==> src/rtl/radiometer_pkg.sv <==
// Shared types and constants for the radiometer back-end.
// Frame layout: sync, seq, N_CH*ACC_W/8 data bytes, checksum.
package radiometer_pkg;

    localparam logic [7:0] SYNC_BYTE = 8'hA5;

    typedef enum logic [2:0] {
        S_IDLE,
        S_SYNC,
        S_SEQ,
        S_DATA,
        S_CSUM
    } ser_state_e;

    function automatic int frame_len(input int n_ch, input int acc_w);
        return 3 + n_ch * acc_w / 8;
    endfunction

endpackage

==> src/rtl/radiometer_core_switch.sv <==
// Dicke switch timing: phase counter, switch output, blanking,
// arming on the reference-phase start and integration window end.
module dicke_switch_gen #(
    parameter int HALF_PERIOD = 50000,
    parameter int BLANK       = 1000,
    parameter int N_CYCLES    = 16
) (
    input  logic clk,
    input  logic rst,
    input  logic enable,
    output logic pwm_o,
    output logic open_o,
    output logic armed_o,
    output logic window_end_o
);

    localparam int CNT_W = $clog2(HALF_PERIOD);
    localparam int CYC_W = (N_CYCLES > 1) ? $clog2(N_CYCLES) : 1;

    logic [CNT_W-1:0] cnt_q, cnt_d;
    logic [CYC_W-1:0] cyc_q, cyc_d;
    logic             pwm_q, pwm_d;
    logic             armed_q, armed_d;
    logic             wrap, ref_start, armed, win_end;

    assign wrap      = (cnt_q == CNT_W'(HALF_PERIOD - 1));
    assign ref_start = (cnt_q == '0) && !pwm_q;
    // Arming takes effect on the reference-phase start cycle itself.
    assign armed     = enable && (armed_q || ref_start);
    assign win_end   = wrap && pwm_q && armed
                       && (cyc_q == CYC_W'(N_CYCLES - 1));

    always_comb begin
        cnt_d   = wrap ? '0 : cnt_q + CNT_W'(1);
        pwm_d   = wrap ? ~pwm_q : pwm_q;
        armed_d = armed;
        cyc_d   = cyc_q;
        if (!armed || win_end) begin
            cyc_d = '0;
        end else if (wrap && pwm_q) begin
            cyc_d = cyc_q + CYC_W'(1);
        end
    end

    always_ff @(posedge clk) begin
        if (rst) begin
            cnt_q   <= '0;
            pwm_q   <= 1'b0;
            armed_q <= 1'b0;
            cyc_q   <= '0;
        end else begin
            cnt_q   <= cnt_d;
            pwm_q   <= pwm_d;
            armed_q <= armed_d;
            cyc_q   <= cyc_d;
        end
    end

    assign pwm_o        = pwm_q;
    assign open_o       = (cnt_q >= CNT_W'(BLANK));
    assign armed_o      = armed;
    assign window_end_o = win_end;

endmodule

==> src/rtl/radiometer_core.sv <==
// Radiometer back-end: synchronous demodulation of N_CH channels
// and checksummed byte-frame serialisation to a UART.
module radiometer_core
    import radiometer_pkg::*;
#(
    parameter int N_CH        = 2,
    parameter int ADC_W       = 12,
    parameter int ACC_W       = 32,
    parameter int HALF_PERIOD = 50000,
    parameter int BLANK       = 1000,
    parameter int N_CYCLES    = 16
) (
    input  logic                    clk,
    input  logic                    rst,
    input  logic                    enable,
    input  logic                    sample_valid,
    input  logic [N_CH*ADC_W-1:0]   sample_data,
    output logic                    switch_pwm,
    output logic                    demod_valid,
    output logic [N_CH*ACC_W-1:0]   demod,
    output logic [7:0]              tx_data,
    output logic                    tx_valid,
    input  logic                    tx_ready,
    output logic                    frame_busy,
    output logic                    overrun
);

    localparam int DB = frame_len(N_CH, ACC_W) - 3;
    localparam int SW = N_CH * ACC_W;
    localparam int IW = $clog2(DB + 1);

    logic pwm, open_w, armed, window_end, accept, hs;

    dicke_switch_gen #(
        .HALF_PERIOD (HALF_PERIOD),
        .BLANK       (BLANK),
        .N_CYCLES    (N_CYCLES)
    ) u_switch (
        .clk          (clk),
        .rst          (rst),
        .enable       (enable),
        .pwm_o        (pwm),
        .open_o       (open_w),
        .armed_o      (armed),
        .window_end_o (window_end)
    );

    logic [N_CH-1:0][ACC_W-1:0] acc_sig_q, acc_sig_d;
    logic [N_CH-1:0][ACC_W-1:0] acc_ref_q, acc_ref_d;
    logic [SW-1:0]              diff_d, ord_d, demod_q, sh_q;
    logic                       demod_valid_q;
    logic [7:0]                 seq_q, seqb_q, csum_q, tx_data_q;
    logic                       tx_valid_q, overrun_q;
    logic [IW-1:0]              idx_q;
    ser_state_e                 state_q;

    assign accept = sample_valid && armed && open_w;
    assign hs     = tx_valid_q && tx_ready;

    always_comb begin
        acc_sig_d = acc_sig_q;
        acc_ref_d = acc_ref_q;
        diff_d    = '0;
        ord_d     = '0;
        for (int ch = 0; ch < N_CH; ch++) begin
            if (accept && pwm) begin
                acc_sig_d[ch] = acc_sig_q[ch]
                    + ACC_W'(sample_data[ch*ADC_W +: ADC_W]);
            end
            if (accept && !pwm) begin
                acc_ref_d[ch] = acc_ref_q[ch]
                    + ACC_W'(sample_data[ch*ADC_W +: ADC_W]);
            end
            diff_d[ch*ACC_W +: ACC_W] = acc_sig_d[ch] - acc_ref_d[ch];
            // ch0 lands in the top word so a left shift emits it first.
            ord_d[(N_CH-1-ch)*ACC_W +: ACC_W] =
                demod_q[ch*ACC_W +: ACC_W];
        end
    end

    always_ff @(posedge clk) begin
        if (rst || !enable || window_end) begin
            acc_sig_q <= '0;
            acc_ref_q <= '0;
        end else begin
            acc_sig_q <= acc_sig_d;
            acc_ref_q <= acc_ref_d;
        end
    end

    always_ff @(posedge clk) begin
        if (rst) begin
            demod_q       <= '0;
            demod_valid_q <= 1'b0;
            seq_q         <= '0;
        end else begin
            demod_valid_q <= window_end;
            if (window_end) begin
                demod_q <= diff_d;
            end
            if (demod_valid_q) begin
                seq_q <= seq_q + 8'd1;
            end
        end
    end

    always_ff @(posedge clk) begin
        if (rst) begin
            state_q    <= S_IDLE;
            tx_valid_q <= 1'b0;
            tx_data_q  <= '0;
            sh_q       <= '0;
            seqb_q     <= '0;
            csum_q     <= '0;
            idx_q      <= '0;
            overrun_q  <= 1'b0;
        end else begin
            if (demod_valid_q && state_q != S_IDLE) begin
                overrun_q <= 1'b1;
            end
            unique case (state_q)
                S_IDLE: begin
                    if (demod_valid_q) begin
                        sh_q       <= ord_d;
                        seqb_q     <= seq_q;
                        tx_data_q  <= SYNC_BYTE;
                        tx_valid_q <= 1'b1;
                        state_q    <= S_SYNC;
                    end
                end
                S_SYNC: begin
                    if (hs) begin
                        tx_data_q <= seqb_q;
                        csum_q    <= seqb_q;
                        state_q   <= S_SEQ;
                    end
                end
                S_SEQ: begin
                    if (hs) begin
                        tx_data_q <= sh_q[SW-1 -: 8];
                        sh_q      <= sh_q << 8;
                        idx_q     <= '0;
                        state_q   <= S_DATA;
                    end
                end
                S_DATA: begin
                    if (hs) begin
                        csum_q <= csum_q ^ tx_data_q;
                        if (idx_q == IW'(DB - 1)) begin
                            tx_data_q <= csum_q ^ tx_data_q;
                            state_q   <= S_CSUM;
                        end else begin
                            tx_data_q <= sh_q[SW-1 -: 8];
                            sh_q      <= sh_q << 8;
                            idx_q     <= idx_q + IW'(1);
                        end
                    end
                end
                S_CSUM: begin
                    if (hs) begin
                        tx_valid_q <= 1'b0;
                        state_q    <= S_IDLE;
                    end
                end
                default: state_q <= S_IDLE;
            endcase
        end
    end

    assign switch_pwm  = pwm;
    assign demod_valid = demod_valid_q;
    assign demod       = demod_q;
    assign tx_data     = tx_data_q;
    assign tx_valid    = tx_valid_q;
    assign frame_busy  = (state_q != S_IDLE);
    assign overrun     = overrun_q;

endmodule

==> config.mk <==
export PLATFORM = asap7
export DESIGN_NAME = radiometer_core
export DESIGN_NICKNAME = d
export VERILOG_FILES = /design/src/rtl/radiometer_pkg.sv /design/src/rtl/radiometer_core_switch.sv /design/src/rtl/radiometer_core.sv
export SDC_FILE = /design/constraint.sdc
export NUM_CORES = 1
export LEC_CHECK = 0
export BUFFER_PORTS_ARGS = -buffer_cell BUFx2_ASAP7_75t_R
export CORE_ASPECT_RATIO = 1.2
export CORE_MARGIN = 1.5
export CORE_UTILIZATION = 60
export CORNER = TC
export CTS_BUF_LIST = BUFx4_ASAP7_75t_R
export CTS_CLUSTER_DIAMETER = 40
export DETAILED_ROUTE_END_ITERATION = 10
export HOLD_SLACK_MARGIN = 12.0
export PLACE_DENSITY = 0.8
export SLEW_MARGIN = 10
export SYNTH_ARGS = -nofsm -noshare
export SYNTH_HDL_FRONTEND = slang
export SYNTH_SLANG_ARGS = --single-unit
==> constraint.sdc <==
# times in ps, capacitances in fF
create_clock -name clk -period 1160 [get_ports clk]
set_clock_uncertainty 20 [all_clocks]
set_input_delay 232 -clock clk [delete_from_list [all_inputs] [get_ports clk]]
set_output_delay 232 -clock clk [all_outputs]
set_load 2 [all_outputs]
== Yosys cells after proc, flatten, opt, wreduce, memory -nomap -nowiden ==
Index checks and enable logic that the tools add are counted.
Cells by class
  add/subtract/negate cells: 10
  order comparisons: 1
  equality and inequality tests: 14
  multiplexer cells: 31
  bitwise operators: 2
  reductions and logical operators: 35
Operator list (number)
  two-way mux 64 bit: 4
  case mux 64 bit (3 select lines): 1
  adder 32 x 12 -> 32 bit: 4
  two-way mux 32 bit: 4
  subtractor 32 bit: 2
  two-way mux 8 bit: 6
  case mux 8 bit (4 select lines): 1
  two-way mux 3 bit: 6
  adder 16 x 1 -> 16 bit, second input constant: 1
  == test 16 bit, second input constant: 1
  >= comparator 16 x 10 -> 1 bit, second input constant: 1
  logical NOT 16 bit: 1
  case mux 8 bit (2 select lines): 1
  case mux 3 bit (5 select lines): 1
  inequality test 2 bit, second input constant: 7
  two-way mux 4 bit: 3
  logical AND 1 bit: 11
  AND reduction 5 bit: 2
  adder 4 x 1 -> 4 bit, second input constant: 2
  adder 8 x 1 -> 8 bit, second input constant: 1
  case mux 4 bit (2 select lines): 1
  bitwise XOR 8 bit: 1
  == test 3 x 2 -> 1 bit, second input constant: 2
  AND reduction 3 bit: 2
  other kinds (17): 27
Word-level totals
  flip-flop bits (word level): 320
  bits of input ports: 29
  logic and storage cells: 112

== Depth between registers and ports, before layout ==
Gate-level depths: netlist of run 1.
  depth after elaboration: 9
  mapped depth: 20
  mapped depth without buffers: 18

== Cells and area by module ==
A second synthesis of run 1 with hierarchy kept.
Second synthesis, totals
  cell total of the unflattened synthesis: 2918
  area total of the unflattened synthesis: 363.800 um^2
Modules (own cells, without submodules)
  radiometer_core: times used 1, cells each 2793, area each 347.368 um^2
  dicke_switch_gen: times used 1, cells each 125, area each 16.432 um^2

== Worst setup path before layout of run 1 ==
OpenSTA, ideal clock, no wires.
  path type: input to register
  start point: input sample_data[12]
  end point: register demod_q[62] (netlist: demod[62])
  arrival: 768.4 ps
  data required time: 1119.5 ps
  slack: 351.1 ps
  stages: 17
  path through: AND2x2 > FAx1 > MAJx2 > OAI21x1 > AO21x1 > AOI21x1 > OR3x1 > OA211x2 > BUFx3 > OR4x1 > OR3x1 > OR5x1 > OA211x2 > OA21x2 > OA21x2 > XOR2x2 > AO32x1
Between the ends
  word-level cells in the longest chain between the ends: 3
  elaborated cells between the ends (all ways): 5
  those cells by class: 3 x add/sub; 2 x mux
Ends and longest elaborated chain
  start: declaration: RTL line radiometer_core.sv:17  | input logic [N_CH*ADC_W-1:0] sample_data,
  adder 32 x 12 -> 32 bit (on tied branches): RTL line radiometer_core.sv:68, radiometer_core.sv:72
  two-way mux 32 bit (on tied branches): RTL line radiometer_core.sv:66, radiometer_core.sv:70
  subtractor 32 bit (*): RTL line radiometer_core.sv:74  | diff_d[ch*ACC_W +: ACC_W] = acc_sig_d[ch] - acc_ref_d[ch];
  end signal: assignment: RTL line radiometer_core.sv:99  | demod_q <= diff_d;
  end: declaration: RTL line radiometer_core.sv:50  | logic [SW-1:0] diff_d, ord_d, demod_q, sh_q;
Every way passes the cells marked *; elsewhere a longest branch is shown, timed or not.
A chain may end at the register's enable or synchronous reset.

== Worst setup path in the final report of run 1 ==
  start point: register u_switch.pwm_q (netlist: u_switch.pwm_o)
  end point: register demod_q[62] (netlist: demod[62])
Between the ends
  word-level cells in the longest chain between the ends: 9
  elaborated cells between the ends (all ways): 14
  those cells by class: 1 x add/sub; 2 x mux; 11 x reduce/logical
Ends and longest elaborated chain
  start: declaration: RTL line radiometer_core_switch.sv:22  | logic pwm_q, pwm_d;
  start signal: assignment: RTL line radiometer_core_switch.sv:53  | pwm_q <= pwm_d;
  logical NOT 1 bit: RTL line radiometer_core_switch.sv:27, radiometer_core.sv:70
  logical AND 1 bit: RTL line radiometer_core_switch.sv:27  | assign ref_start = (cnt_q == '0) && !pwm_q;
  logical OR 1 bit: RTL line radiometer_core_switch.sv:29  | assign armed = enable && (armed_q || ref_start);
  logical AND 1 bit: RTL line radiometer_core_switch.sv:29
  logical AND 1 bit (2 in a row): RTL line radiometer_core.sv:57  | assign accept = sample_valid && armed && open_w;
  logical AND 1 bit (on tied branches): RTL line radiometer_core.sv:66, radiometer_core.sv:70
  two-way mux 32 bit (on tied branches): RTL line radiometer_core.sv:66, radiometer_core.sv:70
  subtractor 32 bit: RTL line radiometer_core.sv:74
Several ways; a longest one is shown, not always the timed one.

==> flow_metrics.env, run 1 <==
export IMPL_post_drt_wl_per_cell_um=2.54
export IMPL_dieArea_um2=709
export IMPL_synth_seq_area_share=0.279
export IMPL_power_leakage_uw=0.366
export IMPL_m2_length_um=2580
export IMPL_sequentialPowerShare=0.542
export IMPL_internal_power_uw=457
export IMPL_die_x_um=24.6
export IMPL_clock_sinks=320
export IMPL_power_density_nw_per_um2=1730
export IMPL_worst_setup_path_type="register to register"
export IMPL_cts_tree="done"
export IMPL_ys_types=45
export IMPL_ys_top_cells_by_area="DFFHQNx1 (28%), XNOR2x2 (9.1%), AND2x2 (6.5%), OA211x2 (4.6%), XOR2x2 (4.5%)"
export IMPL_holdBufCountCts=0
export IMPL_endpoint_kind="register"
export IMPL_mappedNetlistArea_um2=335
export IMPL_clkPwrFrac=0.408
export IMPL_avgSynthCellArea_um2=0.130
export IMPL_htreeDepth=2
export IMPL_wl_um=7260
export IMPL_start_util=0.606
export IMPL_ir_drop_mv=1.03
export IMPL_vias=24100
export IMPL_crit_chain="AND4x1 -> NAND3x1 -> OAI21x1 -> NAND2x2 -> OR3x1 -> OR3x1 -> OA211x2 -> OR4x1 -> OR3x1 -> OR5x1 -> OA211x2 -> OA21x2 -> OA21x2 -> XOR2x2 -> AO32x1"
export IMPL_grt_max_degree=74
export IMPL_final_hold_violation_count=0
export IMPL_start_kind="register"
export IMPL_slowest_delay_ps=117
export IMPL_rsz0062_at_grt="false"
export IMPL_synth_most_common_cell="DFFHQNx1"
export IMPL_cts_buffers=57
export IMPL_hold_class="register to register"
export IMPL_comb_power_share=0.050
export IMPL_cts_setup_buffers=0
export IMPL_drc=0
export IMPL_wl_m4_um=694
export IMPL_syn_to_final_growth_pct=3.97
export IMPL_power_switching_uw=146
export IMPL_async_reset_ff_frac=0
export IMPL_io_pins=106
export IMPL_crit_family="simple AND/OR/NAND/NOR gates"
export IMPL_slew_headroom=0.182
export IMPL_rows=95
export IMPL_outcome="finished clean"
export IMPL_ys_warnings_count=1
export IMPL_core_area_um2=553
export IMPL_path_max_fanout=41
export IMPL_tightest_slew_ps=262
export IMPL_first_global_vias=22100
export IMPL_synthFlopType="DFFHQNx1"
export IMPL_place_congestion=0.609
export IMPL_synth_top_area_frac=0.279
export IMPL_clk_pin_slew_worst_paths_ps=18
export IMPL_fin_crit_sh=0.775
export IMPL_nets=2661
export IMPL_syn_inst=2583
export IMPL_clock_latency_ps=107
export IMPL_m3WireLength_um=3790
export IMPL_grt_pass1_wl_um=11300
export IMPL_drtIter0Drc=619
export IMPL_cap_violations=0
export IMPL_crit_slowest_cell="OAI21x1"
export IMPL_fin_tns_setup_ps=0
export IMPL_drive_gt1_frac=0.422
export IMPL_crit_buf_inv=0
export IMPL_drt_pass1_iterations=4
export IMPL_cp_required_ps=1230
export IMPL_highest_layer="M6"
export IMPL_cp_common_cell="OR3x1"
export IMPL_fmax_mhz=1110
export IMPL_antenna_left=0
export IMPL_syn_num_nets=2618
export IMPL_grt_overflow_total=0
export IMPL_switching_share=0.242
export IMPL_synthTopCellsByCount="DFFHQNx1 (320), AND2x2 (250), INVx1 (209)"
export IMPL_antenna_cells=0
export IMPL_cp_data_arrival_time_ps=970
export IMPL_die_height_um=28.9
export IMPL_via_per_inst=8.45
export IMPL_post_cts_resized=0
export IMPL_clk_path_buf_depth=3
export IMPL_slew_viol_final=0
export IMPL_root_buffer="BUFx4"
export IMPL_ys_ff_latch=320
export IMPL_dp_hpwl_um=5470
export IMPL_setup_violations_final=0
export IMPL_min_period_ps=899
export IMPL_yosys_area_top_type="DFFHQNx1"
export IMPL_numPortBuffers=105
export IMPL_grt_usage=0.119
export IMPL_fin_hold_ws_ps=34.3
-- logic make-up (layout without fill, tap and decap cells) --
family	Yosys count	after routing	synth area share
flops	320	320	0.279
xor+xnor	283	283	0.136
compound gates	671	671	0.249
buf+inv	343	422	0.0573
simple gates	884	884	0.246
fa+ha+maj	82	82	0.0335
-- path summary, 6_finish.rpt --
| check | endpoint | from | depth (start not counted) | slack (ps) |
|---|---|---|---|---|
| setup / recovery | demod[62] | u_switch.pwm_o | 15 | 261 |
| hold / removal | idx_q[2] | idx_q[2] | 1 | 34 |
| setup reg to reg | demod[62] | u_switch.pwm_o | 15 | 261 |
| hold reg to reg | idx_q[2] | idx_q[2] | 1 | 34 |
-- metrics by stage --
stage                     setup slack, ps  power (µW)  utilization  cell area (µm²)  cells
after global placement                178         369        0.613              339   2757
final                                 261         604        0.630              348   2852
after global routing                  241         618        0.630              348   2852
after detailed placement              172         369        0.613              339   2757
after floorplan                       351         365            -              335   2583
after CTS                             280         605        0.630              348   2852
-- sequential cells by signal, summed over array words and instances (netlist names), 3 cells and up --
name / count
state_q: 3
u_switch.cyc_q: 4
seq_q: 8
acc_sig_q: 64
u_switch.cnt_q: 16
seqb_q: 8
acc_ref_q: 64
sh_q: 64
demod: 64
idx_q: 4
tx_data: 8
csum_q: 8
-- cells in the final DEF, fill, tap and decap left out, types with 3 or more instances in the layout --
cell	n
DFFHQNx1	319
AND2x2	250
INVx1	207
XNOR2x2	189
AO21x1	164
NAND2x1	144
OA211x2	132
AND3x1	109
BUFx2	104
OR3x1	99
XOR2x2	94
AOI211x1	81
BUFx4	77
MAJx2	76
NOR2x1	75
OA21x2	64
OR4x1	57
OR2x2	53
OAI21x1	46
AOI21x1	44
AO32x1	30
OR5x1	28
AND4x1	27
AO22x1	24
INVx2	20
AO221x1	20
NOR3x1	17
NAND3x1	15
AO211x2	13
OAI22x1	12
OA31x2	11
BUFx3	11
OA222x2	8
AO31x2	8
AND5x1	7
FAx1	6
AOI22x1	4
AOI221x1	3
-- final cells by class --
class,instances,area [µm²]
Inverter,211,9.30
Clock inverter,18,1.08
Tap cell,190,5.54
Sequential cell,320,93.3
Timing Repair Buffer,116,8.69
Multi-Input combinational cell,1920,222
Clock buffer,77,7.86
Fill cell,2818,205
-- routing by layer --
metal | global-route usage | vias to the layer above
M5 | 0.0228 | 2
M1 | - | 9203
M4 | 0.0228 | 185
M7 | 0 | -
M6 | 0 | 0
M2 | 0.267 | 13300
M3 | 0.262 | 1419
-- power groups by stage --
stage | Clock (µW) | Sequential (µW) | Combinational (µW)
2_1_floorplan | 0 | 339 | 26.0
3_3_place_gp | 0 | 339 | 29.5
3_5_place_dp | 0 | 339 | 29.9
4_1_cts | 248 | 327 | 30.0
5_1_grt | 260 | 327 | 31.3
6_report | 246 | 327 | 30.1
Note: power is estimated with default switching activity, not from simulation.
==> run 2, diff against run 1 <==
Settings changed: CORE_UTILIZATION 60 to 58, PLACE_DENSITY 0.8 to 0.81.
Clock period 1160 ps to 740 ps, I/O delays scaled along.
==> run 2 against run 1 <==
Global-route usage fell by 0.21 points. Sequential cell count did not move. First-iteration DRC count fell by 1.5%. Critical endpoint is now demod[26]. Largest cell class unchanged.
==> flow_metrics.env, run 2 (synthesized netlist as in run 1, its figures left out) <==
export IMPL_outcome="finished clean"
export IMPL_reg2reg_from="u_switch.cnt_q[11]"
export IMPL_drtIter0Drc=610
export IMPL_fin_cells=2957
export IMPL_rsz0062_at_grt="false"
export IMPL_cap_violations=0
export IMPL_drive_gt1_frac=0.443
export IMPL_slew_headroom=0.235
export IMPL_grt_usage=0.117
export IMPL_antenna_cells=0
export IMPL_ff2ff_setup_slack_ps=50
export IMPL_hold_class="register to register"
export IMPL_fmax_mhz=1450
export IMPL_post_drt_wl_per_cell_um=2.49
export IMPL_place_congestion=0.606
export IMPL_drc=0
export IMPL_post_cts_resized=0
export IMPL_endpoint_kind="register"
export IMPL_vias=24700
export IMPL_root_buffer="BUFx4"
export IMPL_placed_cell_area_um2=348
export IMPL_final_hold_violation_count=0
export IMPL_clk_pin_slew_worst_paths_ps=20
export IMPL_htreeDepth=2
export IMPL_io_pins=106
export IMPL_mostFrequentLayoutCells="DFFHQNx1 (319), AND2x2 (250), INVx1 (207)"
export IMPL_grt_overflow_total=0
export IMPL_core_area_um2=573
export IMPL_dp_cells=2853
export IMPL_slew_viol_final=0
export IMPL_drt_pass1_iterations=4
export IMPL_post_place_ws_ps=-0.261
export IMPL_fin_crit_sh=0.933
export IMPL_path_max_fanout=14
export IMPL_via_per_inst=8.35
export IMPL_numPortBuffers=105
export IMPL_grt_pass1_wl_um=11400
export IMPL_power_density_nw_per_um2=2680
export IMPL_start_util=0.584
export IMPL_fin_area_um2=357
export IMPL_cp_required_ps=816
export IMPL_startpoint="u_switch.cnt_q[11]"
export IMPL_cts_setup_buffers=0
export IMPL_power_leakage_uw=0.385
export IMPL_antenna_left=0
export IMPL_fin_ws_ps=49.7
export IMPL_cts_buffers=55
export IMPL_cp_data_arrival_time_ps=766
export IMPL_clk_path_buf_depth=3
export IMPL_setup_violations_final=0
export IMPL_cts_tree="done"
export IMPL_holdBufCountCts=0
export IMPL_tightest_slew_ps=245
export IMPL_min_delay_start="idx_q[2]"
export IMPL_clock_sinks=320
export IMPL_wl_um=7350
export IMPL_start_kind="register"
export IMPL_die_x_um=24.9
export IMPL_nets=2751
export IMPL_ir_drop_mv=1.66
export IMPL_dieArea_um2=731
export IMPL_min_period_ps=690
export IMPL_rows=97
export IMPL_final_common_cell="DFFHQNx1"
export IMPL_dp_hpwl_um=5580
export IMPL_worst_setup_path_type="register to register"
export IMPL_first_global_vias=22300
export IMPL_grt_max_degree=84
export IMPL_syn_to_final_growth_pct=6.68
export IMPL_die_height_um=29.3
export IMPL_power_uw=957
export IMPL_clock_latency_ps=107
-- run 2: final cells by class --
cell class / count / area (µm²)
flip-flops and latches: 320 / 93.3
repair buffers: 208 / 17.2
inverters: 211 / 9.30
clock inverters: 30 / 1.82
clock buffers: 74 / 7.55
well taps: 194 / 5.66
multi-input cells: 1920 / 222
fillers: 2794 / 216
-- run 2: worst paths after layout --
kind	to	depth (start not counted)
setup reg to reg	demod[26]	17
hold / removal	idx_q[2]	1
setup / recovery	demod[26]	17
hold reg to reg	idx_q[2]	1
-- run 2: per-stage QoR --
| stage | hold WS, ps | util | TNS, ps |
|---|---|---|---|
| after floorplan | 31.4 | - | 0 |
| after global placement | 33.4 | 0.607 | 0 |
| after detailed placement | 34.5 | 0.607 | -0.488 |
| after CTS | 34.5 | 0.623 | 0 |
| after global routing | 35.3 | 0.623 | 0 |
| final | 34.3 | 0.623 | 0 |
-- run 2: worst max-delay path, stage by stage, from the launching register on --
cell	delay [ps]
DFFHQNx1	68
AND4x1	49
OA211x2	48
NOR2x1	43
NAND2x1	30
BUFx3	39
AOI21x1	26
FAx1	39
MAJx2	34
AOI21x1	14
OA31x2	31
OR5x1	54
NAND2x1	24
AO211x2	36
AO221x1	37
AO21x1	26
XOR2x2	27
AO32x1	30
-- run 2: power by group --
part / switching, µW / internal [µW]
clock network: 208 / 187
registers: 0.667 / 511
logic: 31.6 / 18.0
total: 240 / 716
-- run 2: metal layers --
| metal | track usage | wire, µm |
|---|---|---|
| M7 | 0 | 0 |
| M6 | 0 | 2 |
| M5 | 0.0256 | 199 |
| M4 | 0.0217 | 736 |
| M3 | 0.252 | 3790 |
| M2 | 0.267 | 2620 |
==> run 3, diff against run 2 <==
Clock period 740 ps to 560 ps, I/O delays scaled along.
==> run 3 against run 2 <==
The run now ends with negative setup slack unresolved. Critical path depth stayed put. Via count is 8.7% higher. Largest power group unchanged. Worst setup slack worse by 120 ps. Cell count is 16% higher. Highest routed layer is now M5. Register-to-register slack worse by 120 ps. Sequential share of layout area is 2.9 points lower. Routed wire length is 9.0% higher. Utilization is 7.8 points higher.
==> flow_metrics.env, run 3 (synthesized netlist as in run 1, its figures left out) <==
export IMPL_crit_chain="OR4x1 -> OA211x2 -> NOR3x2 -> NAND2x2 -> BUFx6f -> BUFx12f -> OR3x1 -> AND2x2 -> AOI221x1 -> XNOR2x2 -> AND2x4 -> AND5x1 -> AO211x2 -> AO221x1 -> AO21x1 -> XOR2x2 -> AO32x1"
export IMPL_crit_slowest_cell="DFFHQNx1"
export IMPL_tightest_slew_ps=227
export IMPL_grt_max_degree=76
export IMPL_grt_usage=0.127
export IMPL_hold_end="idx_q[2]"
export IMPL_clock_sinks=320
export IMPL_outcome="finished, violations left"
export IMPL_cp_required_ps=633
export IMPL_clk_pin_slew_worst_paths_ps=19
export IMPL_fin_ws_ps=-74.5
export IMPL_cp_data_arrival_time_ps=708
export IMPL_final_common_cell="BUFx3"
export IMPL_m2_length_um=2690
export IMPL_min_delay_start="idx_q[2]"
export IMPL_cap_violations=0
export IMPL_via_per_inst=7.84
export IMPL_hold_class="register to register"
export IMPL_rows=97
export IMPL_drc=0
export IMPL_vias=26800
export IMPL_root_buffer="BUFx4"
export IMPL_worst_setup_path_type="register to register"
export IMPL_fin_crit_sh=1.13
export IMPL_first_global_vias=25200
export IMPL_grt_overflow_total=0
export IMPL_io_pins=106
export IMPL_whs_path_depth=1
export IMPL_min_period_ps=634
export IMPL_start_kind="register"
export IMPL_nets=3221
export IMPL_numPortBuffers=105
export IMPL_highest_layer="M5"
export IMPL_endpoint_kind="register"
export IMPL_wl_um=8010
export IMPL_grt_pass1_wl_um=12400
export IMPL_power_density_nw_per_um2=3210
export IMPL_clock_latency_ps=108
export IMPL_post_drt_wl_per_cell_um=2.34
export IMPL_clk_path_buf_depth=3
export IMPL_htreeDepth=2
export IMPL_wl_m4_um=783
export IMPL_slew_headroom=0.290
export IMPL_slowest_delay_ps=66
export IMPL_die_height_um=29.3
export IMPL_syn_to_final_growth_pct=20.1
export IMPL_drt_pass1_iterations=5
export IMPL_slew_viol_final=0
export IMPL_power_leakage_uw=0.483
export IMPL_placed_cell_area_um2=385
export IMPL_dieArea_um2=731
export IMPL_cts_tree="done"
export IMPL_start_util=0.584
export IMPL_final_hold_violation_count=0
export IMPL_rsz0062_at_grt="true"
export IMPL_m3WireLength_um=4320
export IMPL_fin_area_um2=402
export IMPL_mostFrequentLayoutCells="BUFx3 (539), DFFHQNx1 (319), AND2x2 (235)"
export IMPL_ir_drop_mv=2.88
export IMPL_drtIter0Drc=514
export IMPL_path_max_fanout=7
export IMPL_reg2reg_from="u_switch.cnt_q[8]"
export IMPL_place_congestion=0.621
export IMPL_fin_cells=3425
export IMPL_fmax_mhz=1580
export IMPL_dp_hpwl_um=6210
export IMPL_antenna_left=0
export IMPL_drive_gt1_frac=0.531
export IMPL_ff2ff_setup_slack_ps=-74
export IMPL_post_place_ws_ps=-146
export IMPL_reg2reg_depth=17
export IMPL_antenna_cells=0
export IMPL_core_area_um2=573
export IMPL_timing_rr_end="demod[26]"
export IMPL_violations="negative setup slack"
export IMPL_die_x_um=24.9
export IMPL_dp_cells=3263
export IMPL_holdBufCountCts=0
export IMPL_cts_buffers=56
export IMPL_setup_violations_final=40
==> run 3: cell count changes in the layout (fill, tap and decap cells not counted), sizes merged <==
cell | previous run | this run
INV | 241 | 236
BUF | 282 | 755
==> run 3: repair_timing <==
action	4_1_cts	5_1_grt
setup endpoints to repair	43	44
pin swaps	111	54
gates resized for setup	29	5
cloned	1	0
setup buffers	40	21
==> run 3: critical path, delay by kind of cell, from the launching register on <==
family,cells,cell delay [ps]
compound gates,6,203
simple gates,7,184
xor+xnor,2,86
flops,1,66
buf+inv,2,52
==> run 3: how the worst max path moves through the flow <==
stage / from / endpoint / slack (ps)
floorplan: sample_data[12] / demod[62] / -116
global placement: sample_data[12] / demod[62] / -139
detailed placement: sample_data[12] / demod[62] / -146
CTS: acc_sig_q[0] / demod[29] / -62
global route: u_switch.cnt_q[8] / demod[29] / -81
finish: u_switch.cnt_q[8] / demod[26] / -74
==> run 3: stage by stage <==
stage / hold WS (ps) / util / power, µW / TNS [ps]
4_1_cts: 33.8 / 0.698 / 1290 / -1561
2_1_floorplan: 31.4 / - / 758 / -2065
5_1_grt: 32.7 / 0.701 / 1320 / -2283
3_3_place_gp: 32.9 / 0.672 / 784 / -4163
3_5_place_dp: 33.1 / 0.672 / 785 / -4430
6_report: 34.4 / 0.701 / 1290 / -1986
==> run 3: final cells by class <==
| cell class | count | area (µm²) |
|---|---|---|
| clock inverter | 25 | 1.55 |
| fill | 2658 | 171 |
| sequential | 320 | 93.3 |
| tap | 194 | 5.66 |
| timing repair buffer | 677 | 59.9 |
| inverter | 211 | 9.48 |
| clock buffer | 78 | 7.96 |
| multi-input combinational | 1920 | 224 |
==> run 3: metal layers <==
metal,track usage,vias to the layer above
M2,0.272,14700
M3,0.290,1638
M7,0,-
M5,0.0246,0
M4,0.0248,192
M1,-,10300
M6,0,0
==> run 3: where the power goes <==
group          internal (µW)  leakage, µW  switching, µW
clock network            257       0.0107            271
logic                   38.5        0.402           46.7
registers                676       0.0700          0.474
total                    972        0.483            318
